--- src/rtl/uart_tx_stream.sv ---
// 8N1 UART transmitter fed by a valid/ready byte stream; accepts a byte only
// while the line is idle and shifts it out LSB first at clk_frequency/baud_rate.
module uart_tx_stream #(
    parameter int clk_frequency = 50_000_000,
    parameter int baud_rate     = 115_200
) (
    input  logic       clk,
    input  logic       rst,
    input  logic       up_valid,
    output logic       up_ready,
    input  logic [7:0] up_data,
    output logic       tx,
    output logic       busy,
    output logic       frame_done
);
    localparam int DIV   = clk_frequency / baud_rate;
    localparam int CNT_W = (DIV > 2) ? $clog2(DIV) : 1;
    localparam logic [CNT_W-1:0] LAST = CNT_W'(DIV - 1);

    generate
        if (DIV < 2) begin : g_div_check
            $error("uart_tx_stream: clk_frequency/baud_rate must be at least 2");
        end
    endgenerate

    typedef enum logic [1:0] {IDLE, START, DATA, STOP} state_t;

    state_t           state, state_next;
    logic [CNT_W-1:0] cnt, cnt_next;
    logic [2:0]       idx, idx_next;
    logic [7:0]       shift, shift_next;
    logic             tx_next, ready_next, done_next;
    logic             xfer, bit_end;

    assign xfer    = up_valid && up_ready;
    assign bit_end = (cnt == LAST);
    assign busy    = (state != IDLE);

    always_comb begin
        state_next = state;
        cnt_next   = bit_end ? '0 : cnt + CNT_W'(1);
        idx_next   = idx;
        shift_next = shift;
        tx_next    = tx;
        ready_next = up_ready;
        done_next  = 1'b0;
        case (state)
            IDLE: begin
                // The counter is parked at zero so every frame starts with a full bit time.
                cnt_next   = '0;
                tx_next    = 1'b1;
                ready_next = 1'b1;
                if (xfer) begin
                    state_next = START;
                    tx_next    = 1'b0;
                    idx_next   = '0;
                    ready_next = 1'b0;
                    shift_next = up_data;
                end
            end
            START: begin
                if (bit_end) begin
                    state_next = DATA;
                    tx_next    = shift[0];
                end
            end
            DATA: begin
                if (bit_end) begin
                    if (idx != 3'd7) begin
                        shift_next = shift >> 1;
                        tx_next    = shift[1];
                        idx_next   = idx + 3'd1;
                    end else begin
                        state_next = STOP;
                        tx_next    = 1'b1;
                    end
                end
            end
            STOP: begin
                if (bit_end) begin
                    state_next = IDLE;
                    ready_next = 1'b1;
                    done_next  = 1'b1;
                end
            end
            default: state_next = IDLE;
        endcase
    end

    always_ff @(posedge clk) begin
        if (!rst) begin
            state      <= IDLE;
            cnt        <= '0;
            idx        <= '0;
            shift      <= '0;
            tx         <= 1'b1;
            up_ready   <= 1'b0;
            frame_done <= 1'b0;
        end else begin
            state      <= state_next;
            cnt        <= cnt_next;
            idx        <= idx_next;
            shift      <= shift_next;
            tx         <= tx_next;
            up_ready   <= ready_next;
            frame_done <= done_next;
        end
    end
endmodule

--- config.mk ---
export PLATFORM = asap7
export DESIGN_NAME = uart_tx_stream
export DESIGN_NICKNAME = d
export VERILOG_FILES = /design/src/rtl/uart_tx_stream.sv
export SDC_FILE = /design/constraint.sdc
export NUM_CORES = 1
export LEC_CHECK = 0
export ABC_AREA = 1
export BUFFER_PORTS_ARGS = -buffer_cell BUFx2_ASAP7_75t_R
export CORE_ASPECT_RATIO = 1.4
export CORE_MARGIN = 1.5
export CORE_UTILIZATION = 30
export CORNER = BC
export CTS_BUF_LIST = BUFx4_ASAP7_75t_R BUFx8_ASAP7_75t_R BUFx16f_ASAP7_75t_R
export CTS_CLUSTER_SIZE = 20
export DETAILED_ROUTE_END_ITERATION = 12
export GPL_TIMING_DRIVEN = 0
export PLACE_DENSITY_LB_ADDON = 0.08
export SLEW_MARGIN = 20
export SYNTH_ARGS = -nofsm -noshare
export SYNTH_HDL_FRONTEND = slang
export SYNTH_SLANG_ARGS = --single-unit
--- constraint.sdc ---
# times in ps, capacitances in fF
create_clock -name clk -period 320 [get_ports clk]
set_input_delay 16 -clock clk [delete_from_list [all_inputs] [get_ports clk]]
set_output_delay 16 -clock clk [all_outputs]
set_load 2 [all_outputs]
==> results of run 1 <==
## layout make-up
| type | count | area (µm²) | share of cell area, % |
|---|---|---|---|
| inverter | 34 | 1.677 | 6.120 |
| buffer | 7 | 0.8602 | 3.140 |
| sequential | 25 | 7.290 | 26.61 |
| tap | 76 | 2.216 | 8.089 |
| multi-input combinational | 124 | 13.71 | 50.03 |
| clock buffer | 4 | 0.4082 | 1.490 |
| timing repair buffer | 17 | 1.239 | 4.524 |
## cells by family after synthesis
family          Yosys count
flops                    25
xor+xnor                  1
buf+inv                  41
simple gates             75
compound gates           48
## stage by stage
step           total power, µW  instances  utilization [%]  hold WS, ps  area (µm²)
3_3_place_gp             405.4        280            35.01        32.61       26.77
3_5_place_dp             407.3        280            35.01        32.41       26.77
2_1_floorplan            376.1        190                -        16.56       23.53
6_report                 467.8        287            35.83        5.733       27.40
4_1_cts                  473.5        287            35.83        5.293       27.40
5_1_grt                  484.4        287            35.83        5.904       27.40
## how the worst max path moves through the flow
stage,endpoint
after floorplan,cnt[1]
after global placement,cnt[6]
after detailed placement,cnt[4]
after CTS,cnt[4]
after global routing,cnt[8]
final,cnt[4]
## cell usage in the layout, fill, tap and decap left out
cell type	n
INVx1	27
DFFHQNx1	25
NOR2x1	21
AOI21x1	21
NAND2x1	19
BUFx2	18
OAI21x1	17
NAND3x1	15
AO21x1	10
AND3x2	5
BUFx6f	4
BUFx4	4
INVx2	3
INVx3	3
NAND2x2	3
AND3x1	3
NOR2x2	2
NOR3x1	2
AND2x2	2
AND2x4	1
INVx5	1
OR4x1	1
XNOR2x2	1
BUFx3	1
BUFx5	1
OR3x1	1
## cell usage after synthesis, drive strengths merged
master | count | area share (%)
XNOR2 | 1 | 0.68
OAI21 | 17 | 8.4
AO21 | 10 | 3.7
NAND2 | 22 | 8.9
OR4 | 1 | 0.43
DFFHQN | 25 | 31
INV | 34 | 7.1
NAND3 | 15 | 10
BUF | 7 | 3.7
OR3 | 1 | 0.37
NOR2 | 23 | 9.0
AOI21 | 21 | 10
AND2 | 3 | 1.4
AND3 | 8 | 3.3
NOR3 | 2 | 1.4
## registers in the layout, summed over array words and instances, names as in the netlist
register    cells
shift           8
idx             3
state           2
cnt             9
frame_done      1
up_ready        1
tx              1
## tightest hold or removal path, stage by stage
cell     delay (ps)
BUFx2            10
BUFx2            13
NAND3x1          12
AOI21x1           8
## metal layers
layer | up-vias | share of wire (%) | GRT usage [%]
M7 | - | 0 | 0
M6 | 0 | 0 | 0
M5 | 0 | 4.3 | 1.638
M4 | 14 | 1.9 | 0.7094
M3 | 25 | 56 | 8.923
M2 | 807 | 37 | 6.894
M1 | 646 | - | -
## power groups by stage
stage | combinational, µW | sequential [µW] | clock (µW)
global placement | 236 | 169 | 0
CTS | 240 | 164 | 69.6
global route | 247 | 165 | 72.0
detailed placement | 238 | 169 | 0
finish | 236 | 164 | 67.8
floorplan | 208 | 168 | 0
==> metrics.md, run 1 <==
| Metric | Value |
|---|---|
| Synth Register Bits | `25` |
| Pre-CTS setup slack | `133.8 ps` |
| Largest net degree at the start of global routing | `14` |
| Reg-to-reg startpoint | `cnt[7]` |
| Critical path launch point type | `flip-flop` |
| Period utilization | `56.84%` |
| RR Endpoint | `cnt[4]` |
| ANT nets after route | `0` |
| Mean routed wirelength per cell | `1.456 µm` |
| CP endpoint kind | `flip-flop` |
| Leakage | `0.01546 µW` |
| DP Wirelength | `330.9 µm` |
| CTS tree | `done` |
| Max incr delay on CP | `53 ps` |
| PwrDens | `17080 nW/µm²` |
| Crit path from | `cnt[7]` |
| Unrepaired setup endpoints after global routing | `no` |
| Status | `finished clean` |
| Setup Skew | `2.237 ps` |
| Fillers | `414` |
| Hold Crit Depth | `4` |
| Iteration-0 DRC Markers | `11` |
| Gr ovfl total | `0` |
| Flop-to-flop setup slack | `138 ps` |
| Hold EP | `shift[7]` |
| XOR/XNOR share of the synthesized area | `0.6815%` |
| Row cnt | `38` |
| Syn Area/Cell | `0.1239 µm²` |
| Routed WL | `418 µm` |
| Post-CTS sizing | `0` |
| Share of cells above drive strength 1 | `23.22%` |
| First-pass GRT wire length | `688 µm` |
| H-tree depth | `1` |
| M3 WL | `235 µm` |
| Clk slew on worst S/H paths | `21 ps` |
| Req. time, crit path | `355 ps` |
| M2 wire length | `155 µm` |
| Worst Tran Pin Value | `55.59 ps` |
| Final worst setup slack | `138.1 ps` |
| Drt first pass iters | `2` |
| Max-cap violations | `0` |
| Final #Nets | `223` |
| Pins Over Slew Limit | `0` |
| Combinational power share | `50.4%` |
| Cts bufs inserted | `3` |
| Simple-gate share of the synthesized area | `35.01%` |
| CTS Buffer Depth | `2` |
| Vias in the first global route | `1555` |
| Worst path top cell family by delay | `simple AND/OR/NAND/NOR gates` |
| Final hold vios | `0` |
| Vias | `1492` |
| Clock network fraction of total power | `14.5%` |
| Residual DRC count | `0` |
| Sw power | `204.9 µW` |
| Adder-cell share of the synthesized area | `0%` |
| Placer congestion estimate | `0.5032` |
| VDD IR max | `0.003116 V` |
| Critical Path Slowest Stage Cell | `DFFHQNx1` |
| Complex-gate fraction of the synthesized area | `22.55%` |
| Count of different cell masters after synthesis | `25` |
| HP Start | `up_data[7]` |
| Switching Fraction | `43.80%` |
| M4 wire length | `8 µm` |
| Max Clk Rate | `5498 MHz` |
| FF-to-FF path depth | `7` |
| Area grow syn2layout | `16.42%` |
| Crit path time final | `181.9 ps` |
| Seq pwr share | `35.1%` |
| Register area share after synthesis | `30.98%` |
| Final setup TNS | `0 ps` |
| Die height | `13.48 µm` |
| Crit path kind | `flip-flop to flip-flop` |
| Clock Latency Late Sink | `41 ps` |
| Number of synthesis warnings | `1` |
| Die Width | `10.49 µm` |
| Hold buffers post-CTS | `3` |
| Crit path buf inv count | `2` |
| Initial Utilization | `30.78%` |
| I/O Pins | `15` |
| Setup violators final | `0` |
| Hold Path Class | `primary input to flip-flop` |
| Overall Global Routing Usage | `3.782%` |
| I/O Buffers | `14` |
| Root buf cell | `BUFx4` |
| ANT cells | `0` |
| Core region area | `76.46 µm²` |
| Vias per Instance | `5.199` |
| Int Power | `262.9 µW` |
| CTS sink count | `25` |
| Relative slew slack | `82.63%` |
| Arr. time, crit path | `217 ps` |
| Largest family of logic cells by synthesized area | `simple AND/OR/NAND/NOR gates` |
| WP depth | `7` |
| Post-Syn Area | `23.53 µm²` |
| Setup Fix Bufs, Post-CTS | `0` |
| Crit path cell chain | `INVx3, NAND2x2, INVx1, NAND2x1, OAI21x1, NOR2x2, AND3x2` |
| Die area | `141.3 µm²` |
| Cells after Synth | `190` |
| Crit Path Max Fanout | `6` |
| Syn_nets | `201` |
(Power assumes the default switching activity.)
==> inputs of run 2 (changes only) <==
==> constraint.sdc (replaced) <==
# times in ps, capacitances in fF
create_clock -name clk -period 160 [get_ports clk]
set_input_delay 8 -clock clk [delete_from_list [all_inputs] [get_ports clk]]
set_output_delay 8 -clock clk [all_outputs]
set_load 2 [all_outputs]
==> metrics.md, run 2 (synthesized netlist as in run 1, its figures left out) <==
| Metric | Value |
|---|---|
| Commonest non-fill, non-tap cell in the layout | `INVx1` |
| Gr ovfl total | `0` |
| CP dominant cell by count | `AOI21x1` |
| Iteration-0 DRC Markers | `33` |
| Fin area | `30.17 µm²` |
| Mean routed wirelength per cell | `1.450 µm` |
| Int Power | `576.5 µW` |
| Worst Tran Pin Value | `52.81 ps` |
| Largest regs | `cnt (9), shift (8), idx (3)` |
| Setup violators final | `11` |
| Clk slew on worst S/H paths | `21 ps` |
| Die height | `13.48 µm` |
| CP endpoint kind | `flip-flop` |
| Die area | `141.3 µm²` |
| Setup Skew | `2.302 ps` |
| FF-to-FF path depth | `8` |
| Failing checks | `negative setup slack` |
| Max incr delay on CP | `46 ps` |
| Final hold vios | `0` |
| Max-cap violations | `0` |
| CTS tree | `done` |
| Seq pwr share | `32.4%` |
| ANT nets after route | `0` |
| Hold Crit Depth | `4` |
| DP Area | `26.80 µm²` |
| Residual DRC count | `0` |
| Relative slew slack | `83.50%` |
| Hold EP | `shift[3]` |
| Max reg flops | `9` |
| Reg-to-reg startpoint | `cnt[1]` |
| Period utilization | `102.1%` |
| Crit path kind | `flip-flop to flip-flop` |
| HP Start | `up_data[3]` |
| Hold Path Class | `primary input to flip-flop` |
| Crit Path Max Fanout | `5` |
| Switching Fraction | `42.97%` |
| Cts bufs inserted | `3` |
| Vias | `1630` |
| Area grow syn2layout | `28.19%` |
| ANT cells | `0` |
| VDD IR max | `0.006957 V` |
| RR Endpoint | `shift[3]` |
| I/O Pins | `15` |
| Req. time, crit path | `190 ps` |
| Critical Path Slowest Stage Cell | `DFFHQNx1` |
| DP Wirelength | `331 µm` |
| Status | `complete, but fails checks` |
| Die Width | `10.49 µm` |
| Vias in the first global route | `1652` |
| Largest net degree at the start of global routing | `14` |
| Sw power | `434.3 µW` |
| Root buf cell | `BUFx4` |
| I/O Buffers | `14` |
| CTS Buffer Depth | `2` |
| Row cnt | `38` |
| First-pass GRT wire length | `746 µm` |
| Leakage | `0.01939 µW` |
| PwrDens | `33510 nW/µm²` |
| Vias per Instance | `5.208` |
| Unrepaired setup endpoints after global routing | `yes` |
| Fillers | `430` |
| Largest Register | `cnt` |
| Combinational power share | `54.2%` |
| Max Clk Rate | `6119 MHz` |
| Crit path time final | `163.4 ps` |
| Pre-CTS setup slack | `-22.60 ps` |
| Drt first pass iters | `2` |
| Placer congestion estimate | `0.4886` |
| Flop-to-flop setup slack | `-3 ps` |
| Most frequent cells in the layout | `24 x INVx1, 23 x DFFHQNx1, 22 x BUFx2` |
| Initial Utilization | `30.78%` |
| Clock network fraction of total power | `13.3%` |
| Final worst setup slack | `-3.435 ps` |
| Final #Nets | `249` |
| Share of cells above drive strength 1 | `35.44%` |
| H-tree depth | `1` |
| Core region area | `76.46 µm²` |
| Pins Over Slew Limit | `0` |
| Routed WL | `454 µm` |
| CTS sink count | `25` |
| Arr. time, crit path | `194 ps` |
| Clock Latency Late Sink | `41 ps` |
| Crit path cell chain | `INVx1, NOR2x1, NAND2x1, INVx2, AOI21x1, BUFx3, OAI21x1, AOI21x1` |
| Overall Global Routing Usage | `4.108%` |
| Critical path launch point type | `flip-flop` |
[run 2: through the flow]
step / instances / util (%) / total power, µW / hold slack, ps / TNS (ps)
2_1_floorplan: 190 / - / 752.9 / 8.556 / -87.09
3_3_place_gp: 280 / 35.05 / 811.0 / 24.75 / -329.3
3_5_place_dp: 280 / 35.05 / 816.2 / 24.57 / -345.6
4_1_cts: 305 / 38.14 / 1002 / 0.2455 / -23.95
5_1_grt: 313 / 39.45 / 1052 / 0.2362 / -133.4
6_report: 313 / 39.45 / 1011 / 1.050 / -18.29
[run 2: cell type report]
type	instances	area, µm²	share of cell area [%]
flip-flops and latches	25	7.319	24.26
plain buffers	7	0.9185	3.045
well taps	76	2.216	7.347
repair buffers	43	3.572	11.84
multi-input cells	124	14.01	46.45
clock buffers	4	0.4082	1.353
inverters	34	1.720	5.703
[run 2: what timing repair did]
item                                    in CTS  in global routing
pin swaps                                   12                 22
setup buffers                               13                  8
endpoints found under the setup margin      21                 21
gates resized for setup                      6                  4
endpoints found under the hold margin        9                  0
hold buffers                                 7                  0
gates cloned                                 1                  0
[run 2: per-layer routing]
layer	vias to the layer above	wire length (µm)	track usage, %
M4	13	11	0.8229
M3	39	258	9.748
M2	881	168	7.568
M7	-	0	0
M1	697	-	-
M6	0	0	0
M5	0	14	1.551
[run 2: worst max path at each step]
stage | start | to | slack [ps] | cells after the start
global route | cnt[1] | shift[7] | -12 | 8
CTS | cnt[1] | shift[7] | -4 | 8
detailed placement | cnt[3] | cnt[6] | -23 | 6
global placement | cnt[2] | cnt[6] | -22 | 6
floorplan | cnt[3] | cnt[1] | -11 | 6
finish | cnt[1] | shift[3] | -3 | 8
[run 2: power by group through the flow]
stage | sequential, µW | clock [µW] | combinational (µW)
6_report | 328 | 135 | 548
3_5_place_dp | 340 | 0 | 476
5_1_grt | 330 | 146 | 575
3_3_place_gp | 340 | 0 | 471
2_1_floorplan | 337 | 0 | 416
4_1_cts | 328 | 140 | 535
[run 2: worst max-delay path, delay by kind of cell (launching register included)]
family | cells | cell delay [ps]
compound gates | 3 | 31
simple gates | 2 | 31
buf+inv | 3 | 43
flops | 1 | 46
==> inputs of run 3 (changes only) <==
==> constraint.sdc (replaced) <==
# times in ps, capacitances in fF
create_clock -name clk -period 130 [get_ports clk]
set_input_delay 6.5 -clock clk [delete_from_list [all_inputs] [get_ports clk]]
set_output_delay 6.5 -clock clk [all_outputs]
set_load 2 [all_outputs]
==> metrics.md, run 3 (synthesized netlist as in run 1, its figures left out) <==
| Metric | Value |
|---|---|
| Die area | `141.3 µm²` |
| Relative slew slack | `83.48%` |
| Final #Nets | `257` |
| GR Layer Usage M4 | `0.6810%` |
| Hold Crit Depth | `4` |
| VDD IR max | `0.007513 V` |
| Initial Utilization | `30.78%` |
| ANT nets after route | `0` |
| Final hold vios | `0` |
| Max-cap violations | `0` |
| Largest regs | `cnt (9), shift (8), idx (3)` |
| Cts bufs inserted | `3` |
| Seq. cell area | `7.334 µm²` |
| Vias in the first global route | `1715` |
| Pre-CTS setup slack | `-53.00 ps` |
| I/O Buffers | `14` |
| Arr. time, crit path | `193 ps` |
| CTS Buffer Depth | `2` |
| Die Width | `10.49 µm` |
| Max Clk Rate | `6137 MHz` |
| DP Wirelength | `327.4 µm` |
| Unrepaired setup endpoints after global routing | `yes` |
| Combinational power share | `55.4%` |
| Core region area | `76.46 µm²` |
| Status | `complete, but fails checks` |
| Critical Path Slowest Stage Cell | `DFFHQNx1` |
| ANT cells | `0` |
| Crit Path Max Fanout | `10` |
| Crit path time final | `162.9 ps` |
| Iteration-0 DRC Markers | `17` |
| Most frequent cells in the layout | `25 x BUFx2, 24 x INVx1, 24 x BUFx3` |
| Setup violators final | `25` |
| Crit path kind | `flip-flop to flip-flop` |
| Switching Fraction | `43.14%` |
| Grt M2 use | `8.172%` |
| Worst Tran Pin Value | `52.87 ps` |
| CTS sink count | `25` |
| Share of cells above drive strength 1 | `39.18%` |
| Routing usage on M3 | `9.357%` |
| Routed WL | `446 µm` |
| Setup Skew | `2.061 ps` |
| Fillers | `430` |
| Drt first pass iters | `2` |
| WP depth | `8` |
| Root buf cell | `BUFx4` |
| FF-to-FF path depth | `8` |
| I/O Pins | `15` |
| Placer congestion estimate | `0.4995` |
| Period utilization | `125.3%` |
| Critical path launch point type | `flip-flop` |
| Int Power | `708.9 µW` |
| CP endpoint kind | `flip-flop` |
| Crit path cell chain | `INVx1, NOR2x1, NAND2x1, INVx1, AOI21x1, BUFx6f, OAI21x1, AOI21x1` |
| Crit path buf inv count | `3` |
| Clock network fraction of total power | `12.4%` |
| Multi-input gate area | `14.19 µm²` |
| Max incr delay on CP | `46 ps` |
| CTS tree | `done` |
| Max reg flops | `9` |
| Seq pwr share | `32.3%` |
| Pins Over Slew Limit | `0` |
| Worst hold slack | `1.046 ps` |
| Overall Power | `1247 µW` |
| First-pass GRT wire length | `748 µm` |
| Failing checks | `negative setup slack` |
| Clk slew on worst S/H paths | `21 ps` |
| Largest net degree at the start of global routing | `15` |
| Largest Register | `cnt` |
| Commonest non-fill, non-tap cell in the layout | `BUFx2` |
| Req. time, crit path | `160 ps` |
| Worst path top cell family by delay | `flip-flops` |
| Row cnt | `38` |
| Residual DRC count | `0` |
| H-tree depth | `1` |
| Hold Path Class | `primary input to flip-flop` |
| Clock Latency Late Sink | `41 ps` |
| Gr ovfl total | `0` |
| Vias per Instance | `5.153` |
| Leakage | `0.02040 µW` |
| Overall Global Routing Usage | `4.073%` |
| PwrDens | `40150 nW/µm²` |
| Area grow syn2layout | `31.97%` |
| Vias | `1654` |
| Final worst setup slack | `-32.94 ps` |
| Gr busiest metal | `M3` |
| Mean routed wirelength per cell | `1.389 µm` |
| Die height | `13.48 µm` |
| Sw power | `537.9 µW` |
## run 3: final cells by class
cell class / count / share of cell area [%]
multi-input combinational: 124 / 45.68
sequential: 25 / 23.62
clock buffer: 3 / 0.9859
timing repair buffer: 51 / 13.80
buffer: 7 / 3.052
inverter: 34 / 5.540
tap: 76 / 7.136
clock inverter: 1 / 0.1878
## run 3: worst paths after layout
kind | to | slack (ps) | startpoint
setup / recovery | shift[7] | -33 | cnt[1]
hold / removal | cnt[0] | 1 | rst
setup reg to reg | shift[7] | -33 | cnt[1]
hold reg to reg | idx[2] | 36 | idx[2]
## run 3: timing repair
| action | CTS | global route |
|---|---|---|
| hold buffers | 11 | 0 |
| gates cloned | 1 | 1 |
| gates resized for setup | 10 | 6 |
| setup buffers | 22 | 2 |
| endpoints found under the hold margin | 13 | 0 |
| pin swaps | 21 | 5 |
| setup endpoints to repair | 25 | 25 |
## run 3: through the flow
stage / utilization, % / instances / setup TNS (ps) / instance area (µm²)
floorplan: - / 190 / -785.9 / 23.72
global placement: 35.26 / 280 / -1055 / 26.96
detailed placement: 35.26 / 280 / -1068 / 26.96
CTS: 39.80 / 318 / -686.6 / 30.43
global route: 40.62 / 321 / -890.2 / 31.06
finish: 40.62 / 321 / -730.1 / 31.06
## run 3: power groups by stage
stage	sequential [µW]	combinational (µW)	clock (µW)
floorplan	416	520	0
global placement	419	589	0
detailed placement	419	593	0
CTS	402	685	157
global route	405	727	163
finish	402	690	154
## run 3: per-layer routing
metal	routed length, µm	vias to the layer above	part of all wire (%)
M4	13	14	2.9
M7	0	-	0
M5	13	0	2.9
M2	170	884	38
M3	248	42	56
M6	0	0	0
M1	-	714	-
## run 3: worst reg2reg max path, stage delays in order (launching register included)
cell	delay (ps)
DFFHQNx1	46
INVx1	11
NOR2x1	11
NAND2x1	17
INVx1	14
AOI21x1	12
BUFx6f	18
OAI21x1	13
AOI21x1	9
